<file path="config.mk">
export PLATFORM = ihp-sg13g2
export DESIGN_NAME = id_npc_ctrl
export DESIGN_NICKNAME = d
export VERILOG_FILES = /design/src/rtl/id_npc_ctrl.sv
export SDC_FILE = /design/constraint.sdc
export NUM_CORES = 1
export LEC_CHECK = 0
export ABC_AREA = 0
export BUFFER_PORTS_ARGS = -buffer_cell sg13g2_buf_1
export CAP_MARGIN = 20
export CORE_MARGIN = 25
export CORE_UTILIZATION = 30
export CTS_BUF_LIST = sg13g2_buf_8 sg13g2_buf_16
export CTS_CLUSTER_DIAMETER = 200
export DETAILED_ROUTE_END_ITERATION = 8
export PLACE_DENSITY = 0.57
export SLEW_MARGIN = 20
export SYNTH_ARGS = -nofsm -noshare
export SYNTH_HDL_FRONTEND = slang
export SYNTH_SLANG_ARGS = --single-unit
</file>
<file path="constraint.sdc">
create_clock -name clk -period 3.3 [get_ports clk]
set_input_delay 0.66 -clock clk [delete_from_list [all_inputs] [get_ports clk]]
set_output_delay 0.66 -clock clk [all_outputs]
set_load 0.02 [all_outputs]
</file>
<file path="src/rtl/id_npc_ctrl.sv">
// ID-stage branch/jump resolver: holds the IF/ID register, computes the fetch redirect and hazard stall.
// Optional macro ID_FLUSH_ON_TAKEN_EN squashes the delay-slot fetch on a taken redirect.
module id_npc_ctrl #(
  parameter logic [31:0] RESET_PC4 = 32'h00003004,
  parameter int          CNT_W     = 16
) (
  input  logic             clk,
  input  logic             reset,
  input  logic [31:0]      IR_F,
  input  logic [31:0]      PC4_F,
  input  logic [31:0]      RS_data,
  input  logic [31:0]      RT_data,
  input  logic             RegWrite_E,
  input  logic             MemToReg_E,
  input  logic [4:0]       WriteReg_E,
  input  logic             MemToReg_M,
  input  logic [4:0]       WriteReg_M,
  output logic [31:0]      IR_D,
  output logic [31:0]      PC4_D,
  output logic [31:0]      Npc,
  output logic             PCSrc,
  output logic             Stall,
  output logic [CNT_W-1:0] stall_cnt,
  output logic [CNT_W-1:0] taken_cnt
);

  localparam logic [5:0] OP_RTYPE = 6'b000000;
  localparam logic [5:0] OP_J     = 6'b000010;
  localparam logic [5:0] OP_JAL   = 6'b000011;
  localparam logic [5:0] OP_BEQ   = 6'b000100;
  localparam logic [5:0] OP_BNE   = 6'b000101;
  localparam logic [5:0] OP_LUI   = 6'b001111;
  localparam logic [5:0] OP_SW    = 6'b101011;
  localparam logic [5:0] FN_JR    = 6'b001000;
  localparam logic [CNT_W-1:0] CNT_ONE = {{(CNT_W-1){1'b0}}, 1'b1};

  logic [5:0]  op;
  logic [5:0]  funct;
  logic [4:0]  rs;
  logic [4:0]  rt;
  logic        is_beq;
  logic        is_bne;
  logic        is_jmp;
  logic        is_jr;
  logic        is_cond;
  logic        is_br;
  logic        rs_used;
  logic        rt_used;
  logic        hz_load_use;
  logic        hz_br_e;
  logic        hz_br_m;
  logic        taken;
  logic [31:0] br_off;

  assign op    = IR_D[31:26];
  assign rs    = IR_D[25:21];
  assign rt    = IR_D[20:16];
  assign funct = IR_D[5:0];

  assign is_beq  = (op == OP_BEQ);
  assign is_bne  = (op == OP_BNE);
  assign is_jmp  = (op == OP_J) || (op == OP_JAL);
  assign is_jr   = (op == OP_RTYPE) && (funct == FN_JR);
  assign is_cond = is_beq || is_bne;
  assign is_br   = is_cond || is_jr;

  assign rs_used = !is_jmp && (op != OP_LUI);
  assign rt_used = (op == OP_RTYPE) || (op == OP_SW) || is_cond;

  // Destination register 0 is hardwired, so it never creates a dependency.
  assign hz_load_use = MemToReg_E && (WriteReg_E != 5'd0) &&
                       ((rs_used && (WriteReg_E == rs)) || (rt_used && (WriteReg_E == rt)));
  assign hz_br_e     = is_br && RegWrite_E && (WriteReg_E != 5'd0) &&
                       ((WriteReg_E == rs) || (is_cond && (WriteReg_E == rt)));
  assign hz_br_m     = is_br && MemToReg_M && (WriteReg_M != 5'd0) &&
                       ((WriteReg_M == rs) || (is_cond && (WriteReg_M == rt)));

  assign Stall = hz_load_use || hz_br_e || hz_br_m;

  assign br_off = {{14{IR_D[15]}}, IR_D[15:0], 2'b00};

  always_comb begin
    Npc   = 32'd0;
    taken = 1'b0;
    if (is_cond) begin
      Npc   = PC4_D + br_off;
      taken = is_beq ? (RS_data == RT_data) : (RS_data != RT_data);
    end else if (is_jmp) begin
      Npc   = {PC4_D[31:28], IR_D[25:0], 2'b00};
      taken = 1'b1;
    end else if (is_jr) begin
      Npc   = RS_data;
      taken = 1'b1;
    end
  end

  // A stalled branch must not redirect: its operands may still be stale.
  assign PCSrc = taken && !Stall;

  always_ff @(posedge clk or negedge reset) begin
    if (!reset) begin
      IR_D  <= 32'd0;
      PC4_D <= RESET_PC4;
    end else if (!Stall) begin
`ifdef ID_FLUSH_ON_TAKEN_EN
      IR_D  <= PCSrc ? 32'd0 : IR_F;
`else
      IR_D  <= IR_F;
`endif
      PC4_D <= PC4_F;
    end
  end

  always_ff @(posedge clk or negedge reset) begin
    if (!reset) begin
      stall_cnt <= '0;
      taken_cnt <= '0;
    end else begin
      if (Stall) stall_cnt <= stall_cnt + CNT_ONE;
      if (PCSrc) taken_cnt <= taken_cnt + CNT_ONE;
    end
  end

endmodule

</file>
After elaboration in Yosys (flattened, before gate mapping)
Index checks and enable logic that the tools add are counted.
- order comparisons: 0
- muxes and demuxes: 7
- multiply operators: 0
- eq/ne operators: 13
- divide/modulo/power cells: 0
- reductions and logical operators: 30
- add/subtract/negate cells: 3
- bitwise logic cells: 0
- shift-type cells: 0
- operators with widths (cell ; count):
    32-bit two-way mux ; 3
    16-bit by 1-bit adder with 16-bit output, second input constant ; 2
    32-bit adder ; 1
    32-bit equality test ; 1
    32-bit inequality test ; 1
    5-bit equality test ; 4
    1-bit logical AND ; 15
    6-bit by 2-bit equality test with 1-bit output, second input constant ; 2
    6-bit by 3-bit equality test with 1-bit output, second input constant ; 2
    1-bit logical OR ; 10
    5-bit nonzero test ; 2
    6-bit by 4-bit equality test with 1-bit output, second input constant ; 1
    6-bit equality test, second input constant ; 1
    6-bit zero test ; 1
    6-bit by 4-bit inequality test with 1-bit output, second input constant ; 1
    1-bit two-way mux ; 4
    1-bit zero test ; 2
- memory bits (writable): 0
- memory bits (read-only): 0
- input port bits: 143
- word-level logic and storage cells: 57
- memories: 0
- output and inout port bits: 130
- flip-flop bits (word level): 96
- latch bits: 0

Depth between registers and ports, before layout
Gate-level depths: netlist of the first run.
- depth in word-level cells: 11
- depth in mapped cells: 15
- depth with buffers taken out: 10

Worst setup path before layout of the first run
OpenSTA, ideal clock, no wires.
- path type: register to output
- from: register IR_D[0]
- to: output Npc[20]
- arrival: 1844 ps
- slack: 796 ps
- buffers on the path: 2
- required time: 2640 ps
- stages on the path, launching flop included: 13
- cells stage by stage: dfrbpq_1 buf_2 nand2b_1 a221oi_1 o21ai_1 a21o_1 a221oi_1 nor4_1 buf_4 nor3_1 a22oi_1 xor2_1 o21ai_1
- cells in the longest elaborated chain, start to end: 5
- elaborated cells between the ends (all ways): 6
- classes of those cells: 1 x add/sub; 1 x eq/ne; 3 x mux; 1 x reduce/logical
- RTL lines (what ; line ; RTL):
    start: declaration ; 18 ; output logic [31:0] IR_D,
    start signal: assignment ; 102 ; IR_D <= 32'd0;
    start signal: assignment ; 108 ; IR_D <= IR_F;
    branches (longest 4 deep; another with 32-bit adder) ; -- ;
    32-bit two-way mux * ; 85 ; if (is_cond) begin
    end: declaration ; 20 ; output logic [31:0] Npc,
Mark *: on every way between the ends.

Final worst setup path of the first run
- from: register IR_D[0]
- to: output Npc[26]
Same word-level chain as after synthesis.

==> results_dict.tcl, run 1 <==
set metrics [dict create \
    start_util 0.307 \
    routed_wl_mm 37.7 \
    finish.utilization 0.380 \
    synth_top_cell_area_share 0.404 \
    ys_ff_latch 96 \
    finalSetupViolations 0 \
    grt_pass1_vias 6517 \
    vdd_drop_max_mv 3.81 \
    placedCellCount 1004 \
    htree_levels 4 \
    worstPathArrival_ps 2440 \
    path_clk_slew_ps 30 \
    powerDensity_mw_per_mm2 226 \
    fillers 2469 \
    cts_made_buffers 17 \
    synth_area_leader_cell "dfrbpq_1" \
    worstPathRequired_ps 2640 \
    n_antenna_cell 0 \
    cts_tree "done" \
    min_path_type "flip-flop to flip-flop" \
    post-route-period-util 0.939 \
    fin_tns_setup_ps 0 \
    dieHeight_um 247 \
    area_growth_pct 23.7 \
    syn_inst 727 \
    nets 1169 \
    die-area_mm2 0.0610 \
    seqCellArea_mm2 0.00470 \
    dpl.hpwl_mm 32.5 \
    ys_seq_area_frac 0.404 \
    setup_ws_ps 200 \
    relSlewSlack 0.867 \
    metal2_usage 0.195 \
    pin_count 273 \
    avgViaCountPerCell 6.08 \
    hold_viol_final 0 \
    gp_congestion 0.614 \
    period_minus_slack_ps 3100 \
    rsz0062_at_grt "no" \
    hp-start "stall_cnt[15]$_DFFE_PN0P_" \
    synth_commonest_cells "dfrbpq_1 (96), xnor2_1 (84), mux2_1 (65)" \
    antenna_found_initial 0 \
    gr-total-overflow 0 \
    tightest_slew_ps 334 \
    synthesis.nets 870 \
    drive_gt1_frac 0.0264 \
    use_metal3 0.133 \
    drv_fanout 1 \
    grt_pass1_wl_mm 53.3 \
    synth.most_common_cell "dfrbpq_1" \
    drt_iter0_markers 432 \
    die_x_um 247 \
    path_max_fanout 7 \
    end_kind "output pin" \
    timing.rr.start "IR_D[30]$_DFFE_PN0N_" \
    ant_nets 0 \
    max_freq_mhz 323 \
    pre_cts_ws_ps 386 \
    clock_sinks 96 \
    drv_slew 0 \
    metal4_usage 0 \
    fin_cells 1024 \
    first_pass_iters 4 \
    multi_input_area_mm2 0.00630 \
    worstSetupPathType "flip-flop to output pin" \
    syn_avg_cell_area_um2 16.0 \
    rows 51 \
    critical_path.startpoint "IR_D[0]$_DFFE_PN0N_" \
    synth_ff_type "dfrbpq_1" \
    fin_skew_ps 4.91 \
    tap-cell-count 0 \
    synth_cell_type_count 31 \
    postCtsHoldBufs 0 \
    grt_max_degree 17 \
    cts-root-buf "buf_8" \
    max-cap-violations 0 \
    netlist_area_mm2 0.0116 \
    violations "max-fanout violations" \
    clk_latency_ps 300 \
    ys_warn_count 1 \
    grt.total_usage 0.0804 \
    wl_per_cell_um 36.9 \
    gr-max-usage-layer "Metal2" \
    drc 0 \
    via_count 6230 \
    netlist_top_cells_area "dfrbpq_1 (40%), xnor2_1 (10%), mux2_1 (10%)" \
    port_buffers 272 \
    status "finished with violations" \
    setup.worst_path.start_class "flip-flop" \
    cts.path.max_buffers 2 \
    leakage_nw 1530 \
    coreArea_mm2 0.0378 \
]
## power by group
group | switching [W] | internal (W)
clock network | 0.000370 | 0.000725
registers | 0.0000787 | 0.00164
logic | 0.000256 | 0.000179
## per-layer routing
layer	wire (um)	vias up
Metal1	-	3207
Metal2	19100	2908
Metal3	17400	111
Metal4	1210	4
Metal5	21	-
## timing repair
item	CTS	global route
resized for setup	0	3
endpoints found under the setup margin	0	11
setup buffers	0	3
## cell usage in the layout (no fill, tap or decap), drive strengths merged, types with 5 or more instances in the layout
cell,instances
nor2,36
nand4,19
nand3,35
nor3,18
and2,16
buf,352
a21o,12
a21oi,23
and3,10
and4,7
dfrbpq,96
a22oi,28
nand2b,13
inv,36
or2,5
o21ai,41
nor4,16
nand2,57
nor2b,5
a221oi,14
xor2,28
mux2,65
xnor2,84
## sequential cells by signal, summed over array words and instances (netlist names)
| signal | cells |
|---|---|
| IR_D | 32 |
| PC4_D | 32 |
| taken_cnt | 16 |
| stall_cnt | 16 |
## final cells by class
class                           instances  area share
Multi-Input combinational cell        540       0.438
Timing Repair Buffer                  335       0.170
Inverter                               36      0.0136
Clock buffer                           17      0.0521
Sequential cell                        96       0.327
## critical path, cell delays in order, from the launching register on
cell and delay, ps:
dfrbpq_1 230, nand2b_1 100, a221oi_1 90, buf_2 100, o21ai_1 190, a21o_2 190
a221oi_1 100, o21ai_1 250, nand2_2 150, and4_1 160, a221oi_1 240, nand3_1 160
buf_1 170
## cell families (layout without fill, tap and decap cells)
kind of cell	count (synthesis)	count (layout)	synth area share
flip-flops	96	96	0.404
XOR/XNOR	112	112	0.140
buffers and inverters	91	388	0.0557
AO/OA/AOI/OAI	118	118	0.107
multiplexers	65	65	0.101
AND/OR/NAND/NOR	245	245	0.193
## metrics by stage
stage / power (W) / cell area (um2) / hold WS [ps]
4_1_cts: 0.00328 / 14400 / 277
6_report: 0.00325 / 14400 / 273
2_1_floorplan: 0.00197 / 11600 / 280
3_3_place_gp: 0.00216 / 13600 / 268
5_1_grt: 0.00338 / 14400 / 296
3_5_place_dp: 0.00217 / 13600 / 269
## final timing paths
check / slack (ps) / endpoint / cells past startpoint
max in group asynchronous: 1860 / IR_D[4]$_DFFE_PN0N_ / 4
min: 270 / stall_cnt[15]$_DFFE_PN0P_ / 1
min in group asynchronous: 710 / stall_cnt[4]$_DFFE_PN0P_ / 1
min reg2reg: 270 / stall_cnt[15]$_DFFE_PN0P_ / 1
max reg2reg: 840 / IR_D[12]$_DFFE_PN0N_ / 11
max: 200 / Npc[26] / 12
Power figures use the tool's default switching activity.
==> inputs of run 2 (changes only) <==
CORE_MARGIN = unset   (was 25)
==> results_dict.tcl, run 2 (synthesis gave the netlist of run 1 again) <==
set metrics [dict create \
    tightest_slew_ps 566 \
    post-route-period-util 0.939 \
    worstPathRequired_ps 2640 \
    die_x_um 232 \
    ff2ff_setup_slack_ps 650 \
    relSlewSlack 0.774 \
    cts_tree "done" \
    path_max_fanout 8 \
    drive_gt1_frac 0.0235 \
    n_antenna_cell 0 \
    gp_congestion 0.582 \
    placedCellCount 1000 \
    cts-root-buf "buf_8" \
    status "finished with violations" \
    grt.total_usage 0.0865 \
    rsz0062_at_grt "no" \
    drc 0 \
    port_buffers 272 \
    top_regs "IR_D (32), PC4_D (32)" \
    start_util 0.307 \
    fin_tns_setup_ps 0 \
    min_path_type "flip-flop to flip-flop" \
    coreArea_mm2 0.0378 \
    drt_iter0_markers 385 \
    hold_viol_final 0 \
    leakage_nw 1530 \
    nets 1166 \
    fin_area_mm2 0.0144 \
    final_cell_mix "buf_1 (328), dfrbpq_1 (96), xnor2_1 (84)" \
    gr-total-overflow 0 \
    end_kind "output pin" \
    area_growth_pct 23.4 \
    powerDensity_mw_per_mm2 227 \
    htree_levels 4 \
    timing.hold.ws_ps 276 \
    cts.path.max_buffers 2 \
    drv_slew 0 \
    finish.utilization 0.379 \
    max_freq_mhz 323 \
    period_minus_slack_ps 3100 \
    avgViaCountPerCell 6.03 \
    first_pass_iters 4 \
    dpl.hpwl_mm 30.5 \
    via_count 6157 \
    grt_max_degree 17 \
    worstPathArrival_ps 2440 \
    antenna_found_initial 0 \
    die-area_mm2 0.0538 \
    tap-cell-count 0 \
    clk_latency_ps 300 \
    ant_nets 0 \
    max-cap-violations 0 \
    rows 51 \
    drv_fanout 1 \
    dieHeight_um 232 \
    routed_wl_mm 35.9 \
    grt_pass1_wl_mm 51.1 \
    clock_sinks 96 \
    cts_made_buffers 17 \
    path_clk_slew_ps 30 \
    wl_per_cell_um 35.2 \
    vdd_drop_max_mv 3.66 \
    grt_pass1_vias 6430 \
    worstSetupPathType "flip-flop to output pin" \
    layout_commonest_cell "buf_1" \
    pin_count 273 \
    setup.worst_path.start_class "flip-flop" \
    fin_skew_ps 5.70 \
    dpl-instance-area_mm2 0.0136 \
    violations "max-fanout violations" \
    fin_cells 1021 \
    finalSetupViolations 0 \
]
run 2: cell types whose count changed in the layout (fill, tap and decap cells not counted), sizes merged:
cell,change
buf,-3
run 2: worst max-delay path, cell delays in order (launching register included):
cell and delay [ps]:
dfrbpq_1 220, nand2b_1 110, a221oi_1 90, buf_2 110, o21ai_1 150, a21o_1 220
a221oi_1 100, nor4_1 180, buf_2 170, buf_1 130, nand3_1 140, or3_1 190
a21o_1 120, nand4_1 50, buf_1 170
run 2: metrics by stage:
| step | setup WS (ps) | total power (W) |
|---|---|---|
| after detailed placement | 411 | 0.00216 |
| after floorplan | 796 | 0.00197 |
| after global placement | 465 | 0.00216 |
| after global routing | 32.1 | 0.00337 |
| final | 203 | 0.00325 |
| after CTS | 58.6 | 0.00328 |
run 2: path summary, 6_finish.rpt:
| kind | startpoint | endpoint | depth (start not counted) |
|---|---|---|---|
| min reg2reg | stall_cnt[15]$_DFFE_PN0P_ | stall_cnt[15]$_DFFE_PN0P_ | 1 |
| max in group asynchronous | reset | PC4_D[4]$_DFFE_PN0N_ | 4 |
| min | stall_cnt[15]$_DFFE_PN0P_ | stall_cnt[15]$_DFFE_PN0P_ | 1 |
| max | IR_D[0]$_DFFE_PN0N_ | Npc[28] | 14 |
| min in group asynchronous | reset | stall_cnt[7]$_DFFE_PN0P_ | 1 |
| max reg2reg | IR_D[4]$_DFFE_PN0N_ | taken_cnt[15]$_DFFE_PN0P_ | 11 |
run 2: layout make-up:
cell class / count / area [um2]
multi-input cells: 540 / 6290
inverters: 36 / 196
fillers: 2454 / 23500
flip-flops and latches: 96 / 4700
clock buffers: 17 / 749
repair buffers: 332 / 2420
run 2: power breakdown:
| part | switching (W) | internal, W |
|---|---|---|
| clock network | 0.000377 | 0.000726 |
| registers | 0.0000764 | 0.00164 |
| logic | 0.000252 | 0.000179 |
| total | 0.000706 | 0.00255 |
run 2: metal layers:
layer	global-route usage	routed length (um)	vias up
Metal4	0.00517	1120	2
Metal1	-	-	3184
Metal5	0	0	-
Metal3	0.136	15800	118
Metal2	0.213	19000	2853
run 2: timing repair:
action                     CTS  global route
hold buffers                 0             0
resized for setup            0             2
setup endpoints to repair    0            12
setup buffers                0             4
==> inputs of run 3 (changes only) <==
CELL_PAD_IN_SITES_DETAIL_PLACEMENT = 0   (was unset)
CELL_PAD_IN_SITES_GLOBAL_PLACEMENT = 1   (was unset)
PLACE_DENSITY = 0.7   (was 0.57)
==> results_dict.tcl, run 3 (synthesis gave the netlist of run 1 again) <==
set metrics [dict create \
    n_antenna_cell 0 \
    antenna_found_initial 0 \
    end_kind "output pin" \
    critical-path-slowest-cell "a221oi_1" \
    ant_nets 0 \
    grt_pass1_vias 6581 \
    layout_commonest_cell "buf_1" \
    crit_family "compound AO/OA/AOI/OAI gates" \
    crit_path_frequent_cell "a221oi_1" \
    min_path_type "flip-flop to flip-flop" \
    die-area_mm2 0.0538 \
    max_stage_delay_ps 270 \
    avgViaCountPerCell 6.06 \
    top_regs "IR_D (32), PC4_D (32)" \
    fin_tns_setup_ps 0 \
    tap-cell-count 0 \
    drive_gt1_frac 0.0225 \
    gr-total-overflow 0 \
    area_growth_pct 23.7 \
    rsz0062_at_grt "no" \
    placedCellCount 1003 \
    cts-root-buf "buf_8" \
    vdd_drop_max_mv 4.25 \
    drc 0 \
    relSlewSlack 0.803 \
    cts_tree "done" \
    hold_viol_final 0 \
    start_util 0.307 \
    gp_congestion 0.583 \
    drv_slew 0 \
    powerDensity_mw_per_mm2 227 \
    dieHeight_um 232 \
    nets 1169 \
    final_cell_mix "buf_1 (333), dfrbpq_1 (96), xnor2_1 (84)" \
    routed_wl_mm 36.8 \
    clk_latency_ps 300 \
    path_clk_slew_ps 30 \
    coreArea_mm2 0.0378 \
    max_freq_mhz 327 \
    fin_skew_ps 11.2 \
    grt.total_usage 0.0896 \
    timing.hold.ws_ps 273 \
    max-cap-violations 0 \
    worstSetupPathType "flip-flop to output pin" \
    grt_pass1_wl_mm 52.9 \
    cts.path.max_buffers 2 \
    htree_levels 4 \
    drv_fanout 1 \
    status "finished with violations" \
    postCtsHoldBufs 0 \
    clock_sinks 96 \
    leakage_nw 1520 \
    grt_max_degree 17 \
    setup.worst_path.start_class "flip-flop" \
    drt_iter0_markers 403 \
    fillers 2505 \
    die_x_um 232 \
    fin_cells 1024 \
    crit_chain "nand2b_1 > a221oi_1 > o21ai_1 > a21o_1 > a221oi_1 > o21ai_1 > buf_4 > nand2_2 > and4_1 > a221oi_1 > nand3_1 > buf_1" \
    via_count 6201 \
    tightest_slew_ps 495 \
    cts_made_buffers 17 \
    dpl.hpwl_mm 31.1 \
    worstPathArrival_ps 2390 \
    finalSetupViolations 0 \
    first_pass_iters 4 \
    post-route-period-util 0.925 \
    worstPathRequired_ps 2640 \
    violations "max-fanout violations" \
    wl_per_cell_um 35.9 \
    critPathBufInv 2 \
    port_buffers 272 \
    pin_count 273 \
    period_minus_slack_ps 3050 \
    power_w 0.00326 \
    path_max_fanout 7 \
    rows 51 \
]
==> run 3: worst paths after layout <==
check                                          startpoint                         to  slack (ps)  cells after the start
max in group asynchronous                           reset        IR_D[1]$_DFFE_PN0N_        1690                      5
worst min register to register  stall_cnt[15]$_DFFE_PN0P_  stall_cnt[15]$_DFFE_PN0P_         270                      1
worst max-delay path                  IR_D[0]$_DFFE_PN0N_                    Npc[26]         250                     12
min in group asynchronous                           reset   stall_cnt[8]$_DFFE_PN0P_         720                      1
worst max register to register        IR_D[5]$_DFFE_PN0N_       IR_D[21]$_DFFE_PN0N_         900                     11
worst min-delay path            stall_cnt[15]$_DFFE_PN0P_  stall_cnt[15]$_DFFE_PN0P_         270                      1
==> run 3: layout make-up <==
class	instances	area, um2	share of cell area
Clock buffer	17	749	0.0521
Timing Repair Buffer	335	2440	0.170
Multi-Input combinational cell	540	6300	0.438
Inverter	36	196	0.0136
Sequential cell	96	4700	0.327
==> run 3: layer usage <==
layer   wire length, um  GRT usage  vias up
Metal1                -          -     3187
Metal2            18400      0.216     2881
Metal3            17000      0.149      131
Metal4             1320   0.000889        2
Metal5                4          0        -
==> run 3: power by group <==
part           switching (W)  internal [W]  total (W)
clock               0.000380      0.000726    0.00111
combinational       0.000253      0.000180   0.000432
sequential         0.0000779       0.00164    0.00172
total               0.000711       0.00255    0.00326
==> run 3: metrics by stage <==
stage | utilization | worst slack (ps) | instance area [um2]
global placement | 0.359 | 414 | 13600
detailed placement | 0.359 | 410 | 13600
global route | 0.380 | 6.01 | 14400
finish | 0.380 | 246 | 14400
CTS | 0.379 | 69.1 | 14300
floorplan | - | 796 | 11600
==> run 3: worst register-to-register path: stages (launching register included) <==
cell and delay (ps):
dfrbpq_1 180, buf_1 180, nor4_1 200, nand2_1 90
nor4_1 250, nor2_1 80, o21ai_1 290, buf_1 160
buf_1 190, buf_2 210, buf_1 250, mux2_1 220
==> run 3: repair_timing <==
action / 4_1_cts / 5_1_grt
setup buffers: 0 / 4
resized for setup: 0 / 2
setup endpoints to repair: 0 / 14
